===== src/rtl/vga_pkg.sv =====
// Shared timing constants, width helper and segment type for the VGA timing generator.
package vga_pkg;

  localparam int VGA_H_ACTIVE = 640;
  localparam int VGA_H_FP     = 16;
  localparam int VGA_H_SYNC   = 96;
  localparam int VGA_H_BP     = 48;
  localparam int VGA_V_ACTIVE = 480;
  localparam int VGA_V_FP     = 10;
  localparam int VGA_V_SYNC   = 2;
  localparam int VGA_V_BP     = 33;
  localparam bit VGA_HS_POL   = 1'b0;
  localparam bit VGA_VS_POL   = 1'b0;

  // 800x600@72, 50 MHz pixel clock, positive syncs
  localparam int SVGA_H_ACTIVE = 800;
  localparam int SVGA_H_FP     = 56;
  localparam int SVGA_H_SYNC   = 120;
  localparam int SVGA_H_BP     = 64;
  localparam int SVGA_V_ACTIVE = 600;
  localparam int SVGA_V_FP     = 37;
  localparam int SVGA_V_SYNC   = 6;
  localparam int SVGA_V_BP     = 23;
  localparam bit SVGA_HS_POL   = 1'b1;
  localparam bit SVGA_VS_POL   = 1'b1;

  typedef enum logic [1:0] {
    SEG_ACTIVE,
    SEG_FP,
    SEG_SYNC,
    SEG_BP
  } seg_e;

  function automatic int cnt_w(input int total);
    return (total > 1) ? $clog2(total) : 1;
  endfunction

endpackage


===== src/rtl/vga_axis_counter.sv =====
// One timing axis: wrapping counter with active/sync segment decode.
module vga_axis_counter
  import vga_pkg::*;
#(
  parameter int ACTIVE = VGA_H_ACTIVE,
  parameter int FP     = VGA_H_FP,
  parameter int SYNC   = VGA_H_SYNC,
  parameter int BP     = VGA_H_BP,
  parameter int W      = cnt_w(ACTIVE + FP + SYNC + BP)
) (
  input  logic         clk_i,
  input  logic         rst_i,
  input  logic         step,
  output logic [W-1:0] cnt,
  output logic         active,
  output logic         sync,
  output logic         wrap
);

  localparam int TOTAL = ACTIVE + FP + SYNC + BP;

  localparam logic [W-1:0] LAST  = W'(TOTAL - 1);
  localparam logic [W-1:0] A_END = W'(ACTIVE);
  localparam logic [W-1:0] S_BEG = W'(ACTIVE + FP);
  localparam logic [W-1:0] S_END = W'(ACTIVE + FP + SYNC);
  localparam logic [W-1:0] ONE   = W'(1);

  seg_e seg;

  always_comb begin
    seg = SEG_BP;
    unique case (1'b1)
      (cnt < A_END):                  seg = SEG_ACTIVE;
      (cnt >= A_END && cnt < S_BEG):  seg = SEG_FP;
      (cnt >= S_BEG && cnt < S_END):  seg = SEG_SYNC;
      default:                        seg = SEG_BP;
    endcase
  end

  assign active = (seg == SEG_ACTIVE);
  assign sync   = (seg == SEG_SYNC);
  assign wrap   = step && (cnt == LAST);

  always_ff @(posedge clk_i or negedge rst_i) begin
    if (!rst_i) begin
      cnt <= '0;
    end else if (step) begin
      cnt <= wrap ? '0 : cnt + ONE;
    end
  end

endmodule


===== src/rtl/vga_timing_gen.sv =====
// Parametrised VGA/DVI timing generator with registered, mutually aligned outputs.
// Optional colour-bar test pattern is built when VGA_TEST_PATTERN_EN is defined.
module vga_timing_gen
  import vga_pkg::*;
#(
  parameter int H_ACTIVE = VGA_H_ACTIVE,
  parameter int H_FP     = VGA_H_FP,
  parameter int H_SYNC   = VGA_H_SYNC,
  parameter int H_BP     = VGA_H_BP,
  parameter int V_ACTIVE = VGA_V_ACTIVE,
  parameter int V_FP     = VGA_V_FP,
  parameter int V_SYNC   = VGA_V_SYNC,
  parameter int V_BP     = VGA_V_BP,
  parameter bit HS_POL   = VGA_HS_POL,
  parameter bit VS_POL   = VGA_VS_POL,
  parameter int FRAME_W  = 8,
  parameter int COLOR_W  = 1,
  localparam int H_W = cnt_w(H_ACTIVE + H_FP + H_SYNC + H_BP),
  localparam int V_W = cnt_w(V_ACTIVE + V_FP + V_SYNC + V_BP)
) (
  input  logic               clk_i,
  input  logic               rst_i,
  input  logic               ce_i,
  output logic               hsync_o,
  output logic               vsync_o,
  output logic               de_o,
  output logic [H_W-1:0]     x_o,
  output logic [V_W-1:0]     y_o,
  output logic               line_start_o,
  output logic               frame_start_o,
  output logic [FRAME_W-1:0] frame_cnt_o,
  output logic [COLOR_W-1:0] red_o,
  output logic [COLOR_W-1:0] green_o,
  output logic [COLOR_W-1:0] blue_o
);

  if (H_ACTIVE < 1 || H_FP < 1 || H_SYNC < 1 || H_BP < 1 ||
      V_ACTIVE < 1 || V_FP < 1 || V_SYNC < 1 || V_BP < 1 ||
      FRAME_W < 1) begin : g_bad_param
    $error("vga_timing_gen: segment parameters and FRAME_W must be >= 1");
  end

  logic [H_W-1:0]     h_cnt;
  logic [V_W-1:0]     v_cnt;
  logic               h_act, h_sync, h_wrap;
  logic               v_act, v_sync, v_wrap;
  logic [FRAME_W-1:0] frame_cnt;

  vga_axis_counter #(
    .ACTIVE (H_ACTIVE),
    .FP     (H_FP),
    .SYNC   (H_SYNC),
    .BP     (H_BP),
    .W      (H_W)
  ) u_h (
    .clk_i  (clk_i),
    .rst_i  (rst_i),
    .step   (ce_i),
    .cnt    (h_cnt),
    .active (h_act),
    .sync   (h_sync),
    .wrap   (h_wrap)
  );

  // h_wrap already carries ce_i, so vertical steps once per line
  vga_axis_counter #(
    .ACTIVE (V_ACTIVE),
    .FP     (V_FP),
    .SYNC   (V_SYNC),
    .BP     (V_BP),
    .W      (V_W)
  ) u_v (
    .clk_i  (clk_i),
    .rst_i  (rst_i),
    .step   (h_wrap),
    .cnt    (v_cnt),
    .active (v_act),
    .sync   (v_sync),
    .wrap   (v_wrap)
  );

  always_ff @(posedge clk_i or negedge rst_i) begin
    if (!rst_i) begin
      frame_cnt <= '0;
    end else if (v_wrap) begin
      frame_cnt <= frame_cnt + FRAME_W'(1);
    end
  end

  logic de_n;
  assign de_n = h_act && v_act;

  // Strobes self-clear every clk; everything else holds when ce_i is low
  always_ff @(posedge clk_i or negedge rst_i) begin
    if (!rst_i) begin
      hsync_o       <= ~HS_POL;
      vsync_o       <= ~VS_POL;
      de_o          <= 1'b0;
      x_o           <= '0;
      y_o           <= '0;
      line_start_o  <= 1'b0;
      frame_start_o <= 1'b0;
      frame_cnt_o   <= '0;
    end else begin
      line_start_o  <= 1'b0;
      frame_start_o <= 1'b0;
      if (ce_i) begin
        hsync_o       <= h_sync ? HS_POL : ~HS_POL;
        vsync_o       <= v_sync ? VS_POL : ~VS_POL;
        de_o          <= de_n;
        x_o           <= h_cnt;
        y_o           <= v_cnt;
        line_start_o  <= (h_cnt == '0);
        frame_start_o <= (h_cnt == '0) && (v_cnt == '0);
        frame_cnt_o   <= frame_cnt;
      end
    end
  end

`ifdef VGA_TEST_PATTERN_EN
  if (H_ACTIVE % 8 != 0) begin : g_bad_pattern
    $error("vga_timing_gen: H_ACTIVE must be a multiple of 8");
  end

  localparam logic [H_W-1:0] H_LAST = H_W'(H_ACTIVE - 1);
  localparam logic [V_W-1:0] V_LAST = V_W'(V_ACTIVE - 1);

  logic [2:0]         bar;
  logic               border;
  logic [COLOR_W-1:0] r_n, g_n, b_n;

  always_comb begin
    bar = 3'd0;
    for (int k = 1; k < 8; k++) begin
      if (h_cnt >= H_W'(k * H_ACTIVE / 8)) bar = 3'(k);
    end
  end

  assign border = (h_cnt == '0) || (h_cnt == H_LAST) ||
                  (v_cnt == '0) || (v_cnt == V_LAST);

  always_comb begin
    r_n = '0;
    g_n = '0;
    b_n = '0;
    if (de_n && border) begin
      r_n = '1;
      g_n = '1;
      b_n = '1;
    end else if (de_n) begin
      r_n = {COLOR_W{bar[2]}};
      g_n = {COLOR_W{bar[1]}};
      b_n = {COLOR_W{bar[0]}};
    end
  end

  always_ff @(posedge clk_i or negedge rst_i) begin
    if (!rst_i) begin
      red_o   <= '0;
      green_o <= '0;
      blue_o  <= '0;
    end else if (ce_i) begin
      red_o   <= r_n;
      green_o <= g_n;
      blue_o  <= b_n;
    end
  end
`else
  assign red_o   = '0;
  assign green_o = '0;
  assign blue_o  = '0;
`endif

endmodule

===== config.mk =====
export PLATFORM = ihp-sg13g2
export DESIGN_NAME = vga_timing_gen
export DESIGN_NICKNAME = d
export VERILOG_FILES = /design/src/rtl/vga_pkg.sv /design/src/rtl/vga_axis_counter.sv /design/src/rtl/vga_timing_gen.sv
export SDC_FILE = /design/constraint.sdc
export NUM_CORES = 1
export LEC_CHECK = 0
export BUFFER_PORTS_ARGS = -buffer_cell sg13g2_buf_2
export CORE_ASPECT_RATIO = 2
export CORE_MARGIN = 20
export CORE_UTILIZATION = 55
export CTS_CLUSTER_SIZE = 4
export DETAILED_ROUTE_END_ITERATION = 12
export GPL_TIMING_DRIVEN = 0
export PLACE_DENSITY = 0.84
export SYNTH_ARGS = -nofsm -noshare
export SYNTH_HDL_FRONTEND = slang
export SYNTH_SLANG_ARGS = --single-unit

===== constraint.sdc =====
create_clock -name clk_i -period 1.5 [get_ports clk_i]
set_input_delay 0.225 -clock clk_i [delete_from_list [all_inputs] [get_ports clk_i]]
set_output_delay 0.225 -clock clk_i [all_outputs]
set_load 0.02 [all_outputs]

### Yosys cells after proc, flatten, opt, wreduce, memory -nomap -nowiden

Cells that the tools add are included.

* flip-flop bits (word level): 61
* bits of input ports: 3
* word-level logic and storage cells: 48

* add/sub/neg operators: 3
* order comparisons: 10
* equality and inequality tests: 4
* muxes and demuxes: 8
* reductions and logical operators: 12

Operators by type and width (number)
* $lt A10 B10 Y1 const B: 3
* $lt A10 B9 Y1 const B: 3
* $add A10 B1 Y10 const B: 2
* $eq A10 B10 Y1 const B: 2
* $ge A10 B10 Y1 const B: 2
* $ge A10 B9 Y1 const B: 2
* $logic_not A10 Y1: 2
* $mux W10: 2
* $pmux W2 S3: 2
* $add A8 B1 Y8 const B: 1
* $logic_and A1 B1 Y1: 8
* $eq A2 B2 Y1 const B: 2
* $logic_not A2 Y1: 2
* $mux W1: 4

### Longest topological paths before layout

* depth after elaboration: 5
* depth in mapped cells: 6
* mapped depth without buffers: 4

### By module

A second synthesis with hierarchy kept.

* cell total of the unflattened synthesis: 208
* area total of the unflattened synthesis: 4712.0 sq um

Modules (own cells, without submodules)
* vga_timing_gen: times used 1, cells each 113, area each 2955.7 sq um
* vga_axis_counter at u_v: times used 1, cells each 49, area each 894.5 sq um
* vga_axis_counter at u_h: times used 1, cells each 46, area each 861.8 sq um

### Least setup slack after synthesis

OpenSTA, ideal clock, no wires.

* path type: register to register
* start: register u_h.cnt[1]
* end: register u_v.cnt[8]
* setup time: 125 ps
* arrival time: 1162 ps
* required time: 1375 ps
* slack: 213 ps
* cell stages (with the launch flop): 7
* path buffers: 2
* path through: dfrbpq_1 > nand4_1 > or4_1 > buf_4 > buf_8 > nor4_1 > xor2_1

* word-level cells in the longest chain between the ends: 4

RTL lines
* start: declaration: line vga_axis_counter.sv:14 `output logic [W-1:0] cnt,`
* start signal: assignment: line vga_axis_counter.sv:48 `cnt <= wrap ? '0 : cnt + ONE;`
* $eq A10 B10 Y1 (*): line vga_axis_counter.sv:42 `assign wrap = step && (cnt == LAST);`
* $logic_and A1 B1 Y1 (*): line vga_axis_counter.sv:42
* $logic_and A1 B1 Y1: line vga_axis_counter.sv:42
* $mux W10: line vga_axis_counter.sv:48
* end signal: assignment: line vga_axis_counter.sv:48
* end: declaration: line vga_axis_counter.sv:14

Mark *: on every way between the ends. The rest lies on a longest branch, timed or not.
A chain may end at the register's enable or synchronous reset.

### Worst setup path after layout

* start: register u_h.cnt[1]
* end: register u_v.cnt[3]

Same word-level chain as after synthesis.

==> impl_results.md <==
* Post-synth top area cell: dfrbpq_1
* Worst Tran Pin Value at approximately 350 ps
* Status: complete, but fails checks
* Rows at 34
* GPL Wtd Cong at around 0.49
* TritonCTS Sinks at 61
* Synth Cell Area at 0.004768 mm2
* Violated checks: fanout limit
* CP Launch Point: u_h.cnt[1]$_DFFE_PN0P_
* Register area share after synthesis at a little over three fifths
* FMAX at roughly 700 MHz
* Tapcell Cnt at 0
* Max-cap violations at 0
* Min cycle time layout at roughly 1400 ps
* Port Buf Inserts at 35
* Pins over their fanout limit at 1
* # DRC at 0
* Endpoint type of the worst setup path: flop
* FILL cells at between 300 and 400
* Critical path, cell by cell: nand4_1 > buf_1 > nor4_2 > buf_4 > nand4_1 > mux2_1
* # diodes at 0
* Syn Inst Count at 212
* Via count at 1844
* Setup ws final at between 60 and 70 ps
* Final number of hold-violating endpoints at 0
* Pre-antenna DRT Iters at 4
* Worst path slowest cell: dfrbpq_1
* Hold Crit Start: ce_i
* Die area at 0.01817 mm2
* CP Buf/Inv Count at 2
* Critical Path Most Common Cell: nand4_1
* Layout Nets at about 290
* I/O pins at 39
* Cell variety after synth at 27
* Metal2 Wirelength at around 4900 um
* Synth top area share at 62.67%
* Crit path DAT at between 1500 and 2000 ps
* DR WL/cell at 27.97 um
* Max Slew Vio Count at 0
* Largest fanout on the critical path at 8
* Initial Util at a little under three fifths
* Syn Area/Cell at around 22 um2
* Dpl ws at -184.1 ps
* DR top layer: Metal4
* Area growth, synth to finish at 19.18%
* Leakage power at 204.2 nW
* Worst relative slew slack at 85.90%
* Number of global-route vias before repair at roughly 1900
* Vias/cell at around 6.4
* Fin Clk Skew at about 4.3 ps
* Cell Pwr Density at 754.1 mW/mm2
* CORE AREA at ~0.0084 mm2
* DRT antenna net count at 0
* GRT Residual Overflow at 0
* Max incr delay on CP at roughly 250 ps
* Dpl hpwl at between 6000 and 7000 um
* Design Area, Final at 0.005683 mm2
* Most frequent cell after synthesis: dfrbpq_1
* Root buf cell: buf_4
* Overall Global Routing Usage at under 10%
* Util after Layout at ~68%
* Most common library cells after synthesis: 61 x dfrbpq_1, 28 x mux2_1, 13 x xnor2_1
* Total CTS buffers at 17
* Metal4 routed WL at around 120 um
* FF+latch area at 0.002990 mm2
* Final setup viols at 0
* Reg-to-Reg Start: u_h.cnt[1]$_DFFE_PN0P_
* Clock Latency Late Sink at 320 ps
* Die height at between 150 and 200 um
* CP top delay family: simple AND/OR/NAND/NOR gates
* Area of the multi-input gates at roughly 0.0016 mm2
* Drt initial violations at 133
* CTS tree: built
* Worst VDD drop at between 0.007 and 0.008 V
* Tcrit/Tclk final at between 90% and 100%
* Startpoint types: flop
* Clock slew at reported path FFs at 30 ps
* First-pass GRT wire length at roughly 13000 um
* Cell Area, Placed at around 0.0052 mm2
* Drt total wl at ~8100 um
* Crit path kind: reg2reg
* CTS max path bufs at 2
* H-tree depth at 4
* RSZ-0062 raised after global routing: true
* WL Metal3 at between 3000 and 4000 um
* Synthesized flop and latch total at 61
* Crit path required time at 1700 ps
* Chip width at roughly 110 um
* Share of layout cells above drive strength 1 at about a fifth
* Yosys warning count at 1
* Tot Pwr at 4.285 mW
* Hold crit path type: in2reg
* Synth area leaders: dfrbpq_1 63%, mux2_1 11%, xnor2_1 4.0%
* Post-synth top flop: dfrbpq_1
* Largest net degree at the start of global routing at 17
* Initial antenna violation count at 0
cell usage in the layout, fill, tap and decap left out:
| cell | netlist | layout |
|---|---|---|
| dfrbpq_1 | 61 | 60 |
| buf_2 | 0 | 36 |
| mux2_1 | 28 | 28 |
| buf_1 | 9 | 26 |
| buf_8 | 1 | 17 |
| inv_1 | 11 | 14 |
| xnor2_1 | 13 | 13 |
| nand4_1 | 11 | 11 |
| nor3_1 | 10 | 10 |
| xor2_1 | 10 | 10 |
| nor4_1 | 10 | 9 |
| nand2_1 | 8 | 8 |
| nand3_1 | 7 | 7 |
| nor2_1 | 7 | 7 |
| o21ai_1 | 6 | 6 |
| buf_4 | 1 | 4 |
| nand2b_1 | 3 | 3 |
| a21oi_1 | 3 | 3 |
| tielo | 1 | 3 |
| and4_1 | 2 | 2 |
| and2_1 | 2 | 2 |
| nor4_2 | 1 | 2 |
| a21o_1 | 2 | 2 |
| and3_1 | 1 | 1 |
| nand3b_1 | 1 | 1 |
| or4_1 | 1 | 1 |
| mux2_2 | 1 | 1 |
| or3_1 | 1 | 1 |
| dfrbpq_2 | 0 | 1 |
report_power, final:
group / internal (mW) / switching (mW)
Sequential: 2.47 / 0.141
Combinational: 0.208 / 0.219
Clock: 0.806 / 0.437
flip-flops by register name, summed over array words and instances, names as in the netlist, 8 cells and up:
register     flops
frame_cnt        8
frame_cnt_o      8
u_h.cnt         10
u_v.cnt         10
x_o             10
y_o             10
cells by family after synthesis:
logic type                synth area share [%]
muxes                                    11.07
DFF                                      62.67
AOI/OAI and AO/OA                        2.245
buffers and inverters                    3.425
xor gates and xnor gates                 7.002
and+or+nand+nor                          13.43
other                                   0.1522
per-layer routing:
| layer | GRT usage (%) | vias up |
|---|---|---|
| Metal3 | 8.733 | 27 |
| Metal2 | 19.49 | 878 |
| Metal5 | 0 | - |
| Metal1 | - | 939 |
| Metal4 | 0 | 0 |
worst min-delay path: cells and delay by family:
family	cells	cell delay (ps)
AOI/OAI and AO/OA	1	50
buffers and inverters	2	140
and+or+nand+nor	1	60
final cells by class:
cell class | count | share of cell area (%)
clock inverter | 3 | 0.2874
multi-input combinational | 128 | 28.51
buffer | 11 | 1.820
timing repair buffer | 55 | 8.429
tie | 3 | 0.3831
sequential | 61 | 52.62
clock buffer | 17 | 6.897
inverter | 11 | 1.054
metrics by stage:
stage / cells / setup TNS (ps) / hold slack (ps)
after global placement: 249 / -13.62 / 270.8
after floorplan: 214 / 0 / 255.9
final: 289 / 0 / 193.7
after CTS: 287 / 0 / 178.6
after global routing: 289 / -29.78 / 176.7
after detailed placement: 266 / -494.5 / 278.4
path summary, 6_finish.rpt:
check | endpoint | depth (start not counted) | slack (ps)
setup / recovery | u_v.cnt[3]$_DFFE_PN0P_ | 6 | 70
hold / removal | hsync_o$_DFFE_PN1P_ | 4 | 190
setup reg to reg | u_v.cnt[3]$_DFFE_PN0P_ | 6 | 70
hold reg to reg | frame_cnt[7]$_DFFE_PN0P_ | 1 | 280
max in group asynchronous | u_h.cnt[4]$_DFFE_PN0P_ | 3 | 970
min in group asynchronous | u_v.cnt[1]$_DFFE_PN0P_ | 3 | 420
repair_timing:
action | in CTS | in global routing
cloned | 0 | 0
hold endpoints to repair | 0 | 0
pin swaps | 1 | 2
setup buffers | 1 | 2
gates resized for setup | 1 | 4
setup endpoints to repair | 7 | 13
hold buffers | 0 | 0
(Power assumes the default switching activity.)
